File: config.mk
export PLATFORM = ihp-sg13g2
export DESIGN_NAME = param_state_sequencer_flat
export DESIGN_NICKNAME = d
export VERILOG_FILES = /design/src/rtl/param_state_sequencer_if.sv /design/src/rtl/param_state_sequencer.sv /design/src/flat_wrapper.sv
export SDC_FILE = /design/constraint.sdc
export NUM_CORES = 1
export LEC_CHECK = 0
export BUFFER_PORTS_ARGS = -buffer_cell sg13g2_buf_2
export CAP_MARGIN = 40
export CORE_UTILIZATION = 40
export CTS_BUF_LIST = sg13g2_buf_16
export DETAILED_ROUTE_END_ITERATION = 16
export PLACE_DENSITY = 0.68
export SYNTH_ARGS = -nofsm -noshare
export SYNTH_HDL_FRONTEND = slang
export SYNTH_SLANG_ARGS = --single-unit
File: constraint.sdc
create_clock -name clk -period 2.05 [get_ports clk]
set_input_delay 0.1025 -clock clk [delete_from_list [all_inputs] [get_ports clk]]
set_output_delay 0.1025 -clock clk [all_outputs]
set_load 0.01 [all_outputs]
File: src/rtl/param_state_sequencer_if.sv
// Control/status bundle for param_state_sequencer: requests flow master->slave,
// registered state and flags flow back.
interface param_state_sequencer_if #(
  parameter int unsigned NUM_STATES = 5,
  parameter int unsigned CNT_W      = 8
);
  localparam int unsigned SW = (NUM_STATES > 1) ? $clog2(NUM_STATES) : 1;

  logic             i_en;
  logic             i_adv;
  logic             i_jump;
  logic [SW-1:0]    i_jump_tgt;
  logic             i_err_clr;
  logic [SW-1:0]    o_state;
  logic [CNT_W-1:0] o_dwell;
  logic             o_wrap_pulse;
  logic             o_timeout_pulse;
  logic             o_bad_jump;
  logic             o_illegal_state;
  logic             o_dwell_sat;

  modport master (
    output i_en, i_adv, i_jump, i_jump_tgt, i_err_clr,
    input  o_state, o_dwell, o_wrap_pulse, o_timeout_pulse,
           o_bad_jump, o_illegal_state, o_dwell_sat
  );

  modport slave (
    input  i_en, i_adv, i_jump, i_jump_tgt, i_err_clr,
    output o_state, o_dwell, o_wrap_pulse, o_timeout_pulse,
           o_bad_jump, o_illegal_state, o_dwell_sat
  );
endinterface

File: src/rtl/param_state_sequencer.sv
// General control-path state sequencer: advance/jump with range check, per-state dwell
// counter, optional timeout return to state 0, and recovery from corrupted state encodings.
module param_state_sequencer #(
  parameter int unsigned NUM_STATES = 5,
  parameter int unsigned CNT_W      = 8,
  parameter int unsigned TIMEOUT    = 0
) (
  input  logic                    clk,
  input  logic                    rst_n,
  param_state_sequencer_if.slave  io_bus
);
  localparam int unsigned      SW         = (NUM_STATES > 1) ? $clog2(NUM_STATES) : 1;
  localparam logic [SW:0]      NumSt      = (SW + 1)'(NUM_STATES);
  localparam logic [SW-1:0]    LastSt     = SW'(NUM_STATES - 1);
  localparam logic [CNT_W-1:0] DwellMax   = '1;
  localparam int unsigned      TimeoutM1  = (TIMEOUT == 0) ? 0 : TIMEOUT - 1;
  localparam logic [CNT_W-1:0] TimeoutCmp = CNT_W'(TimeoutM1);
  localparam bit               TimeoutEn  = (TIMEOUT != 0);

  logic [SW-1:0]    r_state, w_state_d;
  logic [CNT_W-1:0] r_dwell, w_dwell_d;
  logic             r_wrap, w_wrap_d;
  logic             r_tout, w_tout_d;
  logic             r_bad, w_bad_d;
  logic             r_ill, w_ill_d;
  logic             r_sat, w_sat_d;

  logic w_illegal;
  logic w_tgt_ok;
  logic w_timeout;

  // Zero-extend by one bit so the range checks stay meaningful for power-of-two state counts.
  assign w_illegal = ({1'b0, r_state} >= NumSt);
  assign w_tgt_ok  = ({1'b0, io_bus.i_jump_tgt} < NumSt);
  assign w_timeout = TimeoutEn && (r_dwell == TimeoutCmp);

  always_comb begin
    w_state_d = r_state;
    w_dwell_d = r_dwell;
    w_wrap_d  = 1'b0;
    w_tout_d  = 1'b0;
    // Clear first so a set condition later in this block overrides err_clr.
    w_bad_d   = r_bad & ~io_bus.i_err_clr;
    w_ill_d   = r_ill & ~io_bus.i_err_clr;
    w_sat_d   = r_sat & ~io_bus.i_err_clr;

    if (w_illegal) begin
      w_state_d = '0;
      w_dwell_d = '0;
      w_ill_d   = 1'b1;
    end else if (!io_bus.i_en) begin
      w_state_d = r_state;
    end else if (w_timeout) begin
      w_state_d = '0;
      w_dwell_d = '0;
      w_tout_d  = 1'b1;
    end else if (io_bus.i_jump && w_tgt_ok) begin
      w_state_d = io_bus.i_jump_tgt;
      w_dwell_d = '0;
    end else begin
      if (io_bus.i_jump) begin
        w_bad_d = 1'b1;
      end
      if (io_bus.i_adv) begin
        w_dwell_d = '0;
        if (r_state == LastSt) begin
          w_state_d = '0;
          w_wrap_d  = 1'b1;
        end else begin
          w_state_d = r_state + 1'b1;
        end
      end else begin
        if (r_dwell != DwellMax) begin
          w_dwell_d = r_dwell + 1'b1;
        end
        if (w_dwell_d == DwellMax) begin
          w_sat_d = 1'b1;
        end
      end
    end
  end

  always_ff @(posedge clk or negedge rst_n) begin
    if (!rst_n) begin
      r_state <= '0;
      r_dwell <= '0;
      r_wrap  <= 1'b0;
      r_tout  <= 1'b0;
      r_bad   <= 1'b0;
      r_ill   <= 1'b0;
      r_sat   <= 1'b0;
    end else begin
      r_state <= w_state_d;
      r_dwell <= w_dwell_d;
      r_wrap  <= w_wrap_d;
      r_tout  <= w_tout_d;
      r_bad   <= w_bad_d;
      r_ill   <= w_ill_d;
      r_sat   <= w_sat_d;
    end
  end

  assign io_bus.o_state         = r_state;
  assign io_bus.o_dwell         = r_dwell;
  assign io_bus.o_wrap_pulse    = r_wrap;
  assign io_bus.o_timeout_pulse = r_tout;
  assign io_bus.o_bad_jump      = r_bad;
  assign io_bus.o_illegal_state = r_ill;
  assign io_bus.o_dwell_sat     = r_sat;
endmodule

File: src/flat_wrapper.sv
// flat-port wrapper written by rule: the top's interface ports become plain ports
module param_state_sequencer_flat 
#(
  parameter int unsigned NUM_STATES = 5,
  parameter int unsigned CNT_W      = 8,
  parameter int unsigned TIMEOUT    = 0
)
  (clk, rst_n, io_bus_i_en, io_bus_i_adv, io_bus_i_jump, io_bus_i_jump_tgt, io_bus_i_err_clr, io_bus_o_state, io_bus_o_dwell, io_bus_o_wrap_pulse, io_bus_o_timeout_pulse, io_bus_o_bad_jump, io_bus_o_illegal_state, io_bus_o_dwell_sat);
  param_state_sequencer_if #(.NUM_STATES(NUM_STATES), .CNT_W(CNT_W)) io_bus_i ();
  input  logic clk;
  input  logic rst_n;
  input wire logic [$bits(io_bus_i.i_en)-1:0] io_bus_i_en;
  input wire logic [$bits(io_bus_i.i_adv)-1:0] io_bus_i_adv;
  input wire logic [$bits(io_bus_i.i_jump)-1:0] io_bus_i_jump;
  input wire logic [$bits(io_bus_i.i_jump_tgt)-1:0] io_bus_i_jump_tgt;
  input wire logic [$bits(io_bus_i.i_err_clr)-1:0] io_bus_i_err_clr;
  output wire logic [$bits(io_bus_i.o_state)-1:0] io_bus_o_state;
  output wire logic [$bits(io_bus_i.o_dwell)-1:0] io_bus_o_dwell;
  output wire logic [$bits(io_bus_i.o_wrap_pulse)-1:0] io_bus_o_wrap_pulse;
  output wire logic [$bits(io_bus_i.o_timeout_pulse)-1:0] io_bus_o_timeout_pulse;
  output wire logic [$bits(io_bus_i.o_bad_jump)-1:0] io_bus_o_bad_jump;
  output wire logic [$bits(io_bus_i.o_illegal_state)-1:0] io_bus_o_illegal_state;
  output wire logic [$bits(io_bus_i.o_dwell_sat)-1:0] io_bus_o_dwell_sat;
  assign io_bus_i.i_en = io_bus_i_en;
  assign io_bus_i.i_adv = io_bus_i_adv;
  assign io_bus_i.i_jump = io_bus_i_jump;
  assign io_bus_i.i_jump_tgt = io_bus_i_jump_tgt;
  assign io_bus_i.i_err_clr = io_bus_i_err_clr;
  assign io_bus_o_state = io_bus_i.o_state;
  assign io_bus_o_dwell = io_bus_i.o_dwell;
  assign io_bus_o_wrap_pulse = io_bus_i.o_wrap_pulse;
  assign io_bus_o_timeout_pulse = io_bus_i.o_timeout_pulse;
  assign io_bus_o_bad_jump = io_bus_i.o_bad_jump;
  assign io_bus_o_illegal_state = io_bus_i.o_illegal_state;
  assign io_bus_o_dwell_sat = io_bus_i.o_dwell_sat;
  param_state_sequencer #(.NUM_STATES(NUM_STATES), .CNT_W(CNT_W), .TIMEOUT(TIMEOUT)) u_core (.clk(clk), .rst_n(rst_n), .io_bus(io_bus_i));
endmodule
# After elaboration in Yosys (flattened, before gate mapping)
# Cells that the tools add are included.
# totals
reg_bits,15
output_inout_bits,16
wordCells,50
# op_classes
n_addsub,2
magnitude_cmp,2
eq_ne,3
mux,29
bitwise,4
n_reduce_logical,4
# op_table
operator,count
8-bit 2-to-1 mux,9
1-bit 2-to-1 mux,15
3-bit 2-to-1 mux,5
8-bit by 1-bit adder with 8-bit output (second input constant),1
8-bit == test (second input constant),1
8-bit != test (second input constant),1
3-bit by 1-bit adder with 3-bit output (second input constant),1
1-bit AND,3
3-bit == test (second input constant),1
3-bit greater-or-equal comparator (second input constant),1
3-bit less-than comparator (second input constant),1
3-bit nonzero test,1
2-bit AND reduction,1
2-bit nonzero test,1
1-bit logical AND,1
1-bit NOT,1

# Longest topological paths before layout
# logic_depth
depth_word,12
ltp_mapped,6

# Worst setup path before layout
# Ideal clock, no wire load.
# synth_path
path_type,flip-flop to flip-flop
start,"register u_core.r_state[0], in the netlist u_core.io_bus.o_state[0]"
end,"register u_core.r_dwell[5], in the netlist u_core.io_bus.o_dwell[5]"
setup_time_ns,0.128
arrival_time_ns,0.939
slack_ns,0.983
path_stages_with_launch,7
synth_period_minus_slack_ns,1.067
cell_sequence,dfrbpq_1 o21ai_1 nand2_2 nor3_2 buf_8 nand3_1 a22oi_1
# synth_between
elab_chain_len,2
word_cells_on_any_way,3
# synth_rtl
item,line_no,source
start: declaration,param_state_sequencer.sv:20,"logic [SW-1:0] r_state, w_state_d;"
start signal: assignment,param_state_sequencer.sv:93,r_state <= w_state_d;
3-bit greater-or-equal comparator (*),param_state_sequencer.sv:33,"assign w_illegal = ({1'b0, r_state} >= NumSt);"
8-bit 2-to-1 mux / 2-bit nonzero test (equally long branches),n/a,
end signal: assignment,param_state_sequencer.sv:94,r_dwell <= w_dwell_d;
end: declaration,param_state_sequencer.sv:21,"logic [CNT_W-1:0] r_dwell, w_dwell_d;"
# Mark *: on every way between the ends. The rest lies on a longest branch, timed or not.
# A chain may end at the register's enable or synchronous reset.

# Worst setup path in the final report
# layout_path
start,"register u_core.r_state[1], in the netlist u_core.io_bus.o_state[1]"
end,"register u_core.r_dwell[3], in the netlist u_core.io_bus.o_dwell[3]"
# The elaborated chain is that of the path after synthesis.

==> metrics list <==
- Of the synthesized area, sequential elements account for 46.7%.
* Number of max-slew violations in the final report: 0
- Wire length per cell after detailed routing: 22.2 um
- Mapped Cells: 108
- Post-CTS repair changed the size of 0 cells.
- Number of standard cells in the layout, taps in and fillers out: 139
- Dpl hpwl: 2380 um
- Setup repair after global routing left no endpoint under its margin.
- STA classifies the critical path endpoint as a flip-flop.
- The number of cells on the worst reg-to-reg path is 6.
* Maximum number of pins on one net before global-route repair: 9
- The first global-routing pass estimated 4950 um of wire.
- First DRT Iteration DRCs: 77
* Upper clock frequency limit: 0.799 GHz
- Cell Area, Synth: 1570 um2
- Headroom to the max-slew limit came out at 88.7%.
- Clock-pin slew was measured on the worst setup and hold paths at 0.02 ns.
- Setup slack on the critical path of the routed design comes to 0.799 ns.
- Distinct cells, synth: 24
* Final hold viol count: 0
- Of the cells placed in the final design, the portion with a size suffix greater than 1 is 23.0%.
* Inserted Diodes: 0
- The number of antenna violations at the first check in global routing came to 0.
* Clk Latency, worst-skew pair: 0.13 ns
- Crit path launch type: flip-flop
- In this run the power density over the cells is 553 nW/um2.
- Area of the core: 3770 um2
- For this run, the slowest stage of the critical path takes 0.26 ns.
* GR Util All Layers: 4.99%
- Vias in the first global route: 848
- Wires add up to 3090 um.
* Largest voltage drop on the vdd net: 1800 uV
* Num Clock Sinks: 15
- Clock tree synthesis selected as its root buffer the cell sg13g2_buf_16.
- Number of warnings reported in the yosys synthesis log: 1
- Overall via count from detail_route: 846
- Launch point of the worst reg-to-reg path: u_core.io_bus.o_state[1]
- Drt first pass iters: 4
- Number of clock buffers inserted by TritonCTS: 5
- Overflow after GRT: 0
- The setup check on the worst reg-to-reg path leaves a slack of 0.80 ns.
- Layout overhead on the synthesized area: 27.9%
* Synthesized net count: 117
- Setup violators final: 0
- Pleak: 123 nW
- The min-delay analysis places its worst path in the category in -> async.
- # DRC: 0
- In the routed layout, each cell is associated on average with a via count of 6.09.
* Kind of critical path: reg -> reg
* Capture point of the worst reg-to-reg path: u_core.io_bus.o_dwell[3]
- The worst path uses 61.0% of the clock period.
* Cell-by-cell listing of the critical path: o21ai_1 > nand2_2 > nor3_2 > buf_1 > a21oi_1 > o21ai_1
* Status: complete, no violations
- Deepest level of the CTS H-tree: 2
* Post-synth top flop: sg13g2_dfrbpq_1
- Post-CTS timing repair inserted 0 buffers for setup.
- The max-fanout violation count was 0.
- Summed over all failing endpoints, the final setup total negative slack is 0 ns.
* Chip Width: 97.7 um
- Endpoint required time on the critical path: 2.05 ns
- Number of buffers between clock root and the deepest sink: 2
- At the worst endpoint, the arrival time is 1.25 ns.
* Number of storage elements in the synthesis netlist: 15
- Overall Power: 1.11 mW
- In the final layout, the multi-input gates occupy 724 um2.
- Storage cell area: 735 um2
- Most used cell along the critical path: sg13g2_o21ai_1
- For this run, the post-layout net count is 149.
* Critical path peak fanout: 7
- Pin slew with the least headroom to its limit: 0.283 ns
- Pin placement for this block handled 25 I/O pins.
- The die covers 9550 um2.
- Prior to clock tree synthesis, the placed netlist has a worst setup slack of 0.817 ns.
- The layout has 221 filler cells.
- Post-Synthesis Mean Instance Area: 14.6 um2
* Starting density of the core: 41.7%
- Clock period minus worst slack: 1.25 ns
- Height of the chip: 97.7 um
- Number of antenna-violating nets in the routed design: 0
- The number of placed instances, taps included, is 133.
* Std cell rows: 16
* Cts hold-fix bufs: 0
- TritonCTS built the clock tree.
- The largest individual stage delay along the critical path comes from the cell sg13g2_o21ai_1.
- Max-Cap Viols: 0
* N_taps: 0
- Worst Clk Skew: 0.00170 ns
- The count of buffers added on input and output ports is 23.
* Placer Congestion: 0.477
## worst max-delay path by stage
stage | cells after the start | endpoint | startpoint | slack, ns
finish | 6 | u_core.io_bus.o_dwell[3] | u_core.io_bus.o_state[1] | 0.80
global placement | 6 | u_core.io_bus.o_dwell[1] | u_core.io_bus.o_state[1] | 0.89
global route | 6 | u_core.io_bus.o_dwell[3] | u_core.io_bus.o_state[1] | 0.67
floorplan | 6 | u_core.io_bus.o_dwell[5] | u_core.io_bus.o_state[0] | 0.98
CTS | 6 | u_core.io_bus.o_dwell[3] | u_core.io_bus.o_state[1] | 0.81
detailed placement | 6 | u_core.io_bus.o_dwell[3] | u_core.io_bus.o_state[1] | 0.82
## stage by stage
stage	utilization, %	cell area [um2]	hold slack [ns]
floorplan	-	1570	0.184
global placement	47.2	1780	0.266
detailed placement	47.2	1780	0.268
CTS	53.3	2010	0.127
global route	53.3	2010	0.131
finish	53.3	2010	0.134
## cells in the final DEF (no fill, tap or decap), drive strengths merged
cell and count:
nor2 9, a21oi 8, nand4 3, o21ai 21, or4 1, nand2b 2, tielo 1, nor2b 3
and4 1, and2 3, nand2 7, mux2 2, buf 32, nand3b 1, nand3 5, nor4 2
nor3 4, a22oi 4, dfrbpq 15, inv 15
## cell type report
cell class | count | share of cell area, %
timing repair buffer | 27 | 11.8
multi-input combinational | 76 | 36.0
clock buffer | 5 | 11.3
sequential | 15 | 36.5
inverter | 14 | 3.79
clock inverter | 1 | 0.271
tie | 1 | 0.361
## where the power goes
part | switching, mW | internal (mW)
sequential | 0.0251 | 0.452
combinational | 0.0952 | 0.0752
clock | 0.110 | 0.355
## Yosys cell counts (2+ instances only)
| library cell | instances | area (um2) |
|---|---|---|
| sg13g2_o21ai_1 | 21 | 191 |
| sg13g2_nand2b_1 | 2 | 18.1 |
| sg13g2_nor3_1 | 3 | 27.2 |
| sg13g2_nor2b_1 | 3 | 27.2 |
| sg13g2_dfrbpq_1 | 15 | 735 |
| sg13g2_nand4_1 | 3 | 32.7 |
| sg13g2_a22oi_1 | 4 | 43.4 |
| sg13g2_nand3_1 | 5 | 45.4 |
| sg13g2_inv_1 | 14 | 76.2 |
| sg13g2_nand2_1 | 6 | 43.5 |
| sg13g2_and2_1 | 3 | 27.2 |
| sg13g2_a21oi_1 | 8 | 72.6 |
| sg13g2_nor4_1 | 2 | 21.8 |
| sg13g2_nor2_1 | 9 | 65.3 |
## per-layer routing
metal / global-route usage, % / wire [um] / part of all wire [%] / vias to the layer above
Metal3: 7.03 / 1310 / 42 / 21
Metal4: 0 / 106 / 3.4 / 2
Metal5: 0 / 3 / 0.097 / -
Metal2: 13.8 / 1670 / 54 / 375
Metal1: - / - / - / 448
## cells by family (layout without fill, tap and decap cells)
family,Yosys count,count (layout),synth area share [%]
AOI/OAI and AO/OA,33,33,19.5
buffers and inverters,16,47,6.81
other,1,1,0.461
and+or+nand+nor,41,41,24.1
DFF,15,15,46.7
muxes,2,2,2.42
## sequential cells by signal, summed over array words and instances, names as in the netlist
| name | flops |
|---|---|
| u_core.io_bus.o_dwell_sat | 1 |
| u_core.io_bus.o_dwell | 8 |
| u_core.io_bus.o_wrap_pulse | 1 |
| u_core.io_bus.o_state | 3 |
| u_core.io_bus.o_bad_jump | 1 |
| u_core.io_bus.o_illegal_state | 1 |
## worst max-delay path: cells and delay by family (launching register included)
kind            cells  cell delay [ns]
compound gates      3             0.45
simple gates        2             0.26
flops               1             0.21
buf+inv             1             0.19
Power figures use the tool's default switching activity.
